[src/rtl/pulse_counter_pkg.sv]
// Shared constants and helpers for the up/down pulse counter.
package pulse_counter_pkg;

    localparam logic DIR_UP    = 1'b1;
    localparam logic DIR_DN    = 1'b0;
    localparam logic MODE_WRAP = 1'b0;
    localparam logic MODE_SAT  = 1'b1;

    // Ceiling log2; used to size the prescaler register.
    function automatic int clog2(input int value);
        int result;
        result = 0;
        while ((1 << result) < value) begin
            result = result + 1;
        end
        return result;
    endfunction

endpackage

[src/rtl/pulse_counter_mod_tick_gen.sv]
// Prescaler: emits one tick every PRESC enabled clocks; holds while en is low.
module tick_gen
    import pulse_counter_pkg::*;
#(
    parameter int PRESC = 1,
    parameter int PW    = (clog2(PRESC) > 1) ? clog2(PRESC) : 1
) (
    input  logic clk,
    input  logic reset,
    input  logic en,
    output logic tick
);

    localparam logic [PW-1:0] P_LAST = PW'(PRESC - 1);

    logic [PW-1:0] p;

    always_ff @(posedge clk or posedge reset) begin
        if (reset) begin
            p <= '0;
        end else if (en) begin
            p <= (p == P_LAST) ? '0 : p + 1'b1;
        end
    end

    // Gated by reset so the strobe drops as soon as reset is asserted.
    assign tick = en & ~reset & (p == P_LAST);

endmodule

[src/rtl/pulse_counter_mod.sv]
// Up/down pulse counter with runtime modulus, wrap/saturate, load and terminal-count pulse.
module pulse_counter_mod
    import pulse_counter_pkg::*;
#(
    parameter int N     = 8,
    parameter int PRESC = 1,
    parameter int PW    = (clog2(PRESC) > 1) ? clog2(PRESC) : 1
) (
    input  logic         clk,
    input  logic         reset,
    input  logic         en,
    input  logic         up_dn,
    input  logic         sat,
    input  logic         load,
    input  logic [N-1:0] d,
    input  logic [N-1:0] mod_max,
    output logic [N-1:0] q,
    output logic         tc,
    output logic         tick
);

    logic         step;
    logic [N-1:0] q_next;
    logic         tc_next;

    tick_gen #(
        .PRESC (PRESC),
        .PW    (PW)
    ) u_tick_gen (
        .clk   (clk),
        .reset (reset),
        .en    (en),
        .tick  (tick)
    );

    assign step = tick & ~load;

    always_comb begin
        q_next  = q;
        tc_next = 1'b0;
        if (load) begin
            q_next = (d > mod_max) ? mod_max : d;
        end else if (step) begin
            if (up_dn == DIR_UP) begin
                if (q >= mod_max) begin
                    tc_next = 1'b1;
                    q_next  = (sat == MODE_SAT) ? mod_max : '0;
                end else begin
                    q_next = q + 1'b1;
                end
            end else begin
                // A value stranded above a lowered modulus snaps back to the top.
                if (q == '0) begin
                    tc_next = 1'b1;
                    q_next  = (sat == MODE_SAT) ? '0 : mod_max;
                end else if (q > mod_max) begin
                    q_next = mod_max;
                end else begin
                    q_next = q - 1'b1;
                end
            end
        end
    end

    always_ff @(posedge clk or posedge reset) begin
        if (reset) begin
            q  <= '0;
            tc <= 1'b0;
        end else begin
            q  <= q_next;
            tc <= tc_next;
        end
    end

endmodule
[config.mk]
export PLATFORM = asap7
export DESIGN_NAME = pulse_counter_mod
export DESIGN_NICKNAME = d
export VERILOG_FILES = /design/src/rtl/pulse_counter_pkg.sv /design/src/rtl/pulse_counter_mod_tick_gen.sv /design/src/rtl/pulse_counter_mod.sv
export SDC_FILE = /design/constraint.sdc
export NUM_CORES = 1
export LEC_CHECK = 0
export ABC_AREA = 1
export BUFFER_PORTS_ARGS = -buffer_cell BUFx2_ASAP7_75t_R
export CAP_MARGIN = 20
export CELL_PAD_IN_SITES_DETAIL_PLACEMENT = 1
export CELL_PAD_IN_SITES_GLOBAL_PLACEMENT = 1
export CORE_UTILIZATION = 46
export CORNER = BC
export CTS_BUF_LIST = BUFx8_ASAP7_75t_R
export DETAILED_ROUTE_END_ITERATION = 6
export GPL_TIMING_DRIVEN = 0
export PLACE_DENSITY = 0.83
export SYNTH_ARGS = -nofsm -noshare
export SYNTH_HDL_FRONTEND = slang
export SYNTH_SLANG_ARGS = --single-unit
[constraint.sdc]
# times in ps, capacitances in fF
create_clock -name clk -period 280 [get_ports clk]
set_input_delay 84 -clock clk [delete_from_list [all_inputs] [get_ports clk]]
set_output_delay 84 -clock clk [all_outputs]
set_load 2 [all_outputs]
==> results of run 1 <==
-- cell families (layout without fill, tap and decap cells) --
family          count (synthesis)  count (layout)
xor+xnor                       19              19
other cells                     1               9
compound gates                 83              83
flops                           9               9
buf+inv                        52              80
fa+ha+maj                       3               3
simple gates                   91              91
-- area by class of cell --
| type | instances | area share [%] |
|---|---|---|
| buffer | 15 | 5.43 |
| clock buffer | 3 | 1.55 |
| clock inverter | 1 | 0.172 |
| inverter | 37 | 5.64 |
| multi-input combinational | 196 | 65.8 |
| sequential | 9 | 10.1 |
| tap | 58 | 5.00 |
| tie | 9 | 1.16 |
| timing repair buffer | 24 | 5.17 |
-- Yosys cell counts --
library cell / count / area, µm²
BUFx2: 4 / 0.292
TIEHIx1: 1 / 0.0437
XOR2x1: 1 / 0.175
OA21x2: 1 / 0.102
INVx1: 28 / 1.22
NAND2x1: 27 / 2.36
MAJx2: 3 / 0.394
AND2x2: 16 / 1.40
OR2x2: 1 / 0.0875
INVx5: 2 / 0.204
OR3x1: 1 / 0.0875
NAND2x2: 6 / 0.875
XNOR2x2: 1 / 0.160
NAND3x1: 7 / 1.12
DFFASRHQNx1: 9 / 3.41
NOR2x2: 3 / 0.437
NOR2x1: 20 / 1.75
AOI21x1: 36 / 4.20
BUFx4f: 2 / 0.233
BUFx6f: 9 / 1.31
AO21x1: 4 / 0.350
OR4x1: 1 / 0.102
XNOR2x1: 1 / 0.175
NOR3x1: 2 / 0.321
INVx2: 5 / 0.292
XOR2x2: 16 / 2.57
INVx6: 1 / 0.117
AOI22x1: 1 / 0.146
INVx3: 1 / 0.0729
OAI22x1: 2 / 0.292
AND3x1: 7 / 0.612
OAI21x1: 39 / 4.55
-- power breakdown --
| part | internal [W] | switching, W | total, W |
|---|---|---|---|
| clock network | 0.0000495 | 0.0000227 | 0.0000721 |
| registers | 0.0000479 | 0.00000738 | 0.0000553 |
| logic | 0.000114 | 0.000161 | 0.000275 |
-- path summary, 6_finish.rpt --
| check | from | endpoint | slack [ps] |
|---|---|---|---|
| setup / recovery | mod_max[3] | q[6] | 18 |
| hold / removal | reset | q[6] | 66 |
| setup reg to reg | q[0] | q[1] | 33 |
| hold reg to reg | q[7] | q[7] | 70 |
| max in group asynchronous | reset | q[1] | 201 |
| min in group clk | q[7] | q[7] | 70 |
-- cells in the final DEF (no fill, tap or decap), drive strengths merged --
cell type / count
AND2: 16
AND3: 7
AO21: 4
AOI21: 36
AOI22: 1
BUF: 42
DFFASRHQN: 9
INV: 38
MAJ: 3
NAND2: 33
NAND3: 7
NOR2: 23
NOR3: 2
OA21: 1
OAI21: 39
OAI22: 2
OR2: 1
OR3: 1
OR4: 1
TIEHI: 9
XNOR2: 2
XOR2: 17
-- state kept, by name, indices dropped and copies added (netlist names) --
register / cells
tc: 1
q: 8
-- worst max-delay path, delay by kind of cell --
family                 cells  cell delay [ps]
AO/OA/AOI/OAI              5               78
AND/OR/NAND/NOR            3               64
buffers and inverters      3               48
-- metrics by stage --
| stage | cell area, µm² | total power [W] | utilization (%) | cells |
|---|---|---|---|---|
| CTS | 33.8 | 0.000404 | 54.4 | 352 |
| global route | 33.8 | 0.000417 | 54.4 | 352 |
| floorplan | 29.8 | 0.000293 | - | 266 |
| detailed placement | 33.3 | 0.000332 | 53.5 | 348 |
| global placement | 33.3 | 0.000329 | 53.5 | 348 |
| finish | 33.8 | 0.000403 | 54.4 | 352 |
-- routing by layer --
layer / global-route usage [%] / wire [µm] / vias to the layer above / share of wire (%)
M1: - / - / 887 / -
M2: 19.1 / 264 / 1208 / 40
M3: 18.1 / 331 / 91 / 50
M4: 1.52 / 44 / 21 / 6.7
M5: 2.10 / 16 / 0 / 2.4
M6: 0 / 0 / 0 / 0
M7: 0 / 0 / - / 0
==> summary.txt, run 1 <==
Pre-antenna DRT Iters - 2
Total grt overflow - 0
CTS Hold Bufs - 0
Hold Fails Final Rpt - 0
Vias in the first global route - 2268
CP Data Arrival Time - 281 ps
CTS tree - built
Warnings, synthesis - 1
# rows - 29
Worst hold margin - 66.4 ps
Final Max Slew Viols - 0
Final #Nets - 317
Worst-case clock skew - 0.963 ps
Status - completed
Routed WL per cell - 1.87 µm
Placer Congestion - 0.531
Worst-path fanout max - 10
Fillers - 486
Mapped Cells - 258
Adder-Cell Fraction of Synth Area - 1.34%
FF+latch count, synth - 9
P_leak - 20.0 nW
Setup crit start kind - input pin
CTS buffer count - 3
Place WS - -13.6 ps
Number of diodes - 0
Worst-path cell chain - BUFx2 -> INVx2 -> NAND2x1 -> AOI21x1 -> AOI21x1 -> OAI21x1 -> NAND2x2 -> INVx5 -> NAND2x1 -> AOI21x1 -> OAI21x1
Die W - 10.0 µm
Crit-path max cell delay - 38 ps
Max-slew headroom - 69.6%
Fin worst setup slack - 17.6 ps
Share of post-route cells with drive strength above 1 - 33.7%
Worst R2R Path Depth - 8
Clk buf depth - 2
Worst skew pair latency - 32 ps
Sequential cell area fraction in the yosys report - 11.6%
Post-synthesis xor/xnor area fraction - 10.4%
Root Buffer - BUFx8
Initial detailed-routing violation count - 22
Clk slew on worst S/H paths - 8 ps
CP dominant cell by count - AOI21x1
DRC - 0
Crit Path Category - input pin to flop
DP HPWL - 559 µm
Avg Inst Size Synth - 0.114 µm²
Post-CTS setup buffer count - 0
Max Freq - 3810 MHz
Cell area after synthesis - 29.5 µm²
Gr usage total - 8.54%
Largest net degree at the start of global routing - 12
Critical Path RT - 298 ps
Multi-input gate area - 22.3 µm²
Distinct cells, synth - 32
Max H-tree Level - 1
Peak VDD IR - 0.00239 V
Initial Utilization - 47.4%
Highest-delay cell along the critical path - NAND2x2
Final Cycle Share - 93.7%
Storage cell area - 3.41 µm²
Tmin final - 262 ps
IO buf count - 24
RSZ-0062 raised after global routing - false
Die area - 100 µm²
Type of the worst min-delay path - input pin to asynchronous set/reset pin
First-pass GRT wire length - 1080 µm
Simple-Gate Fraction of Synth Area - 31.1%
Compound-Gate Fraction of Synth Area - 32.7%
# setup viols final - 0
Cell area power density - 11900 nW/µm²
Core area - 62.2 µm²
Area Growth Syn to Fin - 14.8%
Critical Path End Type - flop
Worst-Margin Slew - 97.4 ps
Max Cap Viol - 0
Setup_tns - 0 ps
I/O pins - 32
Routed WL - 657 µm
Main combinational cell family by area after synthesis - compound AO/OA/AOI/OAI gates
Via count - 2207
Resized cells post-CTS - 0
Post-route ant nets - 0
Chip Height - 10.0 µm
Vias/cell - 6.27
Sink Count - 9
Power figures use the tool's default switching activity.
==> run 2, diff against run 1 <==
- PLACE_DENSITY: 0.83 -> 0.89
==> run 2 against run 1 <==
Sequential share of layout area barely moved. Cell area barely moved. Setup slack barely moved. Global-route usage is 0.22 points higher. Utilization about the same. Largest cell class unchanged.
==> summary.txt, run 2 (synthesis results as in run 1) <==
Pre-antenna DRT Iters - 2
Largest Register - q
IO buf count - 24
P_int - 0.000211 W
Cell area power density - 11900 nW/µm²
Largest net degree at the start of global routing - 12
Die area - 100 µm²
Worst-path fanout max - 10
Type of the worst min-delay path - input pin to asynchronous set/reset pin
Final Cycle Share - 93.7%
Switch share - 47.4%
Total grt overflow - 0
CTS Hold Bufs - 0
Setup_tns - 0 ps
Max Freq - 3810 MHz
Clk buf depth - 2
Crit Path Category - input pin to flop
Die W - 10.0 µm
Max-slew headroom - 71.5%
Place WS - -15.3 ps
Combinational power share - 68.5%
Sink Count - 9
Max Cap Viol - 0
Worst-case clock skew - 0.972 ps
Leading cell type in the layout, fill and taps excluded - OAI21x1
# setup viols final - 0
Core area - 62.2 µm²
Tmin final - 262 ps
Commonest non-fill, non-tap cells in the layout - 39 x OAI21x1, 36 x AOI21x1, 29 x INVx1, 28 x BUFx2, 27 x NAND2x1
RSZ-0062 raised after global routing - false
Peak VDD IR - 0.00267 V
Status - completed
Worst hold margin - 67.7 ps
Share of post-route cells with drive strength above 1 - 33.3%
Worst skew pair latency - 32 ps
Via count - 2228
Number of diodes - 0
Clk slew on worst S/H paths - 9 ps
Routed WL per cell - 1.89 µm
Max H-tree Level - 1
Hold Fails Final Rpt - 0
Core Util, Final - 54.4%
Final Max Slew Viols - 0
Critical Path RT - 298 ps
Fin area - 33.8 µm²
Area Growth Syn to Fin - 14.8%
Gr usage total - 8.75%
Root Buffer - BUFx8
CTS buffer count - 3
Initial detailed-routing violation count - 17
DP HPWL - 561 µm
Vias in the first global route - 2307
Clock share of power - 17.8%
Post-route ant nets - 0
First-pass GRT wire length - 1100 µm
Max reg flops - 8
Placer Congestion - 0.511
Worst R2R Path Depth - 8
Critical Path End Type - flop
Final #Nets - 317
NetSw - 0.000190 W
Fin worst setup slack - 17.6 ps
# rows - 29
Post-CTS setup buffer count - 0
Register share of total power - 13.7%
I/O pins - 32
Chip Height - 10.0 µm
Setup crit start kind - input pin
CP Data Arrival Time - 281 ps
Initial Utilization - 47.4%
Dpl cell area - 33.3 µm²
P_leak - 19.9 nW
CTS tree - built
DRC - 0
Vias/cell - 6.33
Routed WL - 665 µm
Largest regs - q (8), tc (1)
Worst-Margin Slew - 91.2 ps
Worst R2R Setup Slack - 33 ps
Resized cells post-CTS - 0
[run 2: cell types whose count changed in the layout (fill, tap and decap cells not counted)]
cell	before	now
INVx2	6	5
INVx1	28	29
[run 2: power groups by stage]
stage | combinational [W] | clock [W] | sequential, W
final | 0.000275 | 0.0000715 | 0.0000548
after global routing | 0.000286 | 0.0000740 | 0.0000555
after CTS | 0.000276 | 0.0000722 | 0.0000549
after detailed placement | 0.000275 | 0 | 0.0000554
after global placement | 0.000272 | 0 | 0.0000553
after floorplan | 0.000238 | 0 | 0.0000548
[run 2: final timing paths]
kind | start | endpoint
setup / recovery | mod_max[3] | q[0]
hold / removal | reset | q[6]
setup reg to reg | q[0] | q[4]
hold reg to reg | q[7] | q[7]
max in group asynchronous | reset | q[2]
min in group clk | q[7] | q[7]
[run 2: worst max-delay path, cell delays in order]
cell and delay (ps):
BUFx2 20, INVx2 16, NAND2x1 14, AOI21x1 11, AOI21x1 12, OAI21x1 35, NAND2x2 37, INVx5 14
AOI21x1 13, AOI21x1 11, OAI21x1 10
[run 2: cell type report]
| cell class | count | area (µm²) |
|---|---|---|
| sequential | 9 | 3.41 |
| tap | 58 | 1.69 |
| inverter | 37 | 1.91 |
| fill | 472 | 28.3 |
| clock inverter | 1 | 0.0437 |
| buffer | 15 | 1.84 |
| clock buffer | 3 | 0.525 |
| tie | 9 | 0.394 |
| multi-input combinational | 196 | 22.3 |
| timing repair buffer | 24 | 1.75 |
[run 2: metrics by stage]
| stage | power (W) | std cells |
|---|---|---|
| after floorplan | 0.000293 | 266 |
| after global placement | 0.000327 | 348 |
| after detailed placement | 0.000331 | 348 |
| after CTS | 0.000403 | 352 |
| after global routing | 0.000416 | 352 |
| final | 0.000401 | 352 |
[run 2: routing by layer]
layer	global-route usage [%]	wire length [µm]	share of wire, %	vias to the layer above
M7	0	0	0	-
M6	0	0	0	0
M5	2.14	17	2.6	0
M4	1.40	57	8.6	16
M3	19.8	350	53	110
M2	18.3	240	36	1215
M1	-	-	-	887
==> run 3, diff against run 2 <==
- MAX_ROUTING_LAYER: unset -> M5
==> run 3 against run 2 <==
First-iteration DRC count decreased by 41%. Cell area unchanged. Combinational power about the same. Count of clock-buffer cells in the layout unchanged. Utilization unchanged. Final cell count unchanged.
==> summary.txt, run 3 (synthesis results as in run 1) <==
Largest regs - q (8), tc (1)
Worst R2R Setup Slack - 34 ps
Type of the worst min-delay path - input pin to asynchronous set/reset pin
Worst R2R Path Depth - 8
Max Freq - 3810 MHz
Largest Register - q
Hold Fails Final Rpt - 0
Crit Path Category - input pin to flop
Commonest non-fill, non-tap cells in the layout - 39 x OAI21x1, 36 x AOI21x1, 29 x INVx1, 28 x BUFx2, 27 x NAND2x1
Critical Path RT - 299 ps
Placer Congestion - 0.539
Core Util, Final - 54.4%
Pre-antenna DRT Iters - 2
Peak VDD IR - 0.00267 V
Clk buf depth - 2
Fin worst setup slack - 17.6 ps
Final #Nets - 317
Fillers - 472
Routed WL - 669 µm
Worst skew pair latency - 32 ps
Final Max Slew Viols - 0
Vias/cell - 6.31
Post-CTS setup buffer count - 0
Status - completed
Largest net degree at the start of global routing - 12
R2r endpoint - q[4]
Core area - 62.2 µm²
Gr usage total - 11.4%
Resized cells post-CTS - 0
CTS buffer count - 3
First-pass GRT wire length - 1100 µm
Critical Path End Type - flop
IO buf count - 24
Max-slew headroom - 71.4%
Worst R2R Start - q[0]
Total grt overflow - 0
Tmin final - 262 ps
Max reg flops - 8
Via count - 2221
Initial Utilization - 47.4%
Cell area power density - 11900 nW/µm²
Area Growth Syn to Fin - 14.8%
Leading cell type in the layout, fill and taps excluded - OAI21x1
Max Cap Viol - 0
# rows - 29
DRC - 0
Worst-path fanout max - 10
Root Buffer - BUFx8
Final Cycle Share - 93.7%
Dpl cell area - 33.3 µm²
Placed Cells - 348
Setup crit start kind - input pin
Worst-Margin Slew - 91.6 ps
Fin area - 33.8 µm²
Tot Pwr - 0.000401 W
Die area - 100 µm²
RSZ-0062 raised after global routing - false
Initial detailed-routing violation count - 10
Place WS - -15.4 ps
Max H-tree Level - 1
Fin cells - 352
CP Data Arrival Time - 281 ps
Sink Count - 9
Vias in the first global route - 2296
Routed WL per cell - 1.90 µm
# setup viols final - 0
Post-route ant nets - 0
P_leak - 19.9 nW
Number of diodes - 0
Die W - 10.0 µm
Chip Height - 10.0 µm
Share of post-route cells with drive strength above 1 - 33.3%
CTS Hold Bufs - 0
Worst-case clock skew - 1.07 ps
Clk slew on worst S/H paths - 9 ps
I/O pins - 32
DP HPWL - 561 µm
CTS tree - built
run 3: cell counts in the layout (fill, tap and decap cells not counted):
Identical to the previous run, type by type.
run 3: report_power, final:
group | internal (W) | leakage (nW) | switching [W]
combinational | 0.000114 | 18.4 | 0.000161
clock | 0.0000492 | 0.473 | 0.0000221
sequential | 0.0000479 | 1.03 | 0.00000691
run 3: layout make-up:
class	count	area [µm²]	area share, %
multi-input combinational	196	22.3	65.8
sequential	9	3.41	10.1
inverter	37	1.91	5.65
buffer	15	1.84	5.43
timing repair buffer	24	1.75	5.17
tap	58	1.69	5.00
clock buffer	3	0.525	1.55
tie	9	0.394	1.16
clock inverter	1	0.0437	0.129
run 3: worst max-delay path by stage:
stage,from,to,slack [ps],cells past startpoint
after detailed placement,mod_max[3],q[6],-15,11
after CTS,mod_max[3],q[6],18,11
after global routing,mod_max[3],q[6],6,11
final,mod_max[3],q[6],18,11
after global placement,mod_max[3],q[6],-13,11
after floorplan,mod_max[6],q[4],18,10
run 3: per-stage QoR:
step | TNS (ps) | hold WS (ps)
3_3_place_gp | -82.7 | 69.7
5_1_grt | 0 | 69.3
2_1_floorplan | 0 | 66.2
4_1_cts | 0 | 67.5
3_5_place_dp | -103 | 69.9
6_report | 0 | 67.9
run 3: layer usage:
| layer | wire [µm] | track usage, % | up-vias |
|---|---|---|---|
| M1 | - | - | 887 |
| M2 | 242 | 18.5 | 1201 |
| M3 | 352 | 19.9 | 117 |
| M4 | 59 | 1.19 | 16 |
| M5 | 15 | 1.97 | 0 |
| M6 | 0 | - | 0 |
| M7 | 0 | - | - |
run 3: worst max-delay path, cell delays in order:
cell and delay [ps]:
BUFx2 20, INVx2 16, NAND2x1 14, AOI21x1 11
AOI21x1 12, OAI21x1 35, NAND2x2 37, INVx5 14
NAND2x1 12, AOI21x1 11, OAI21x1 10
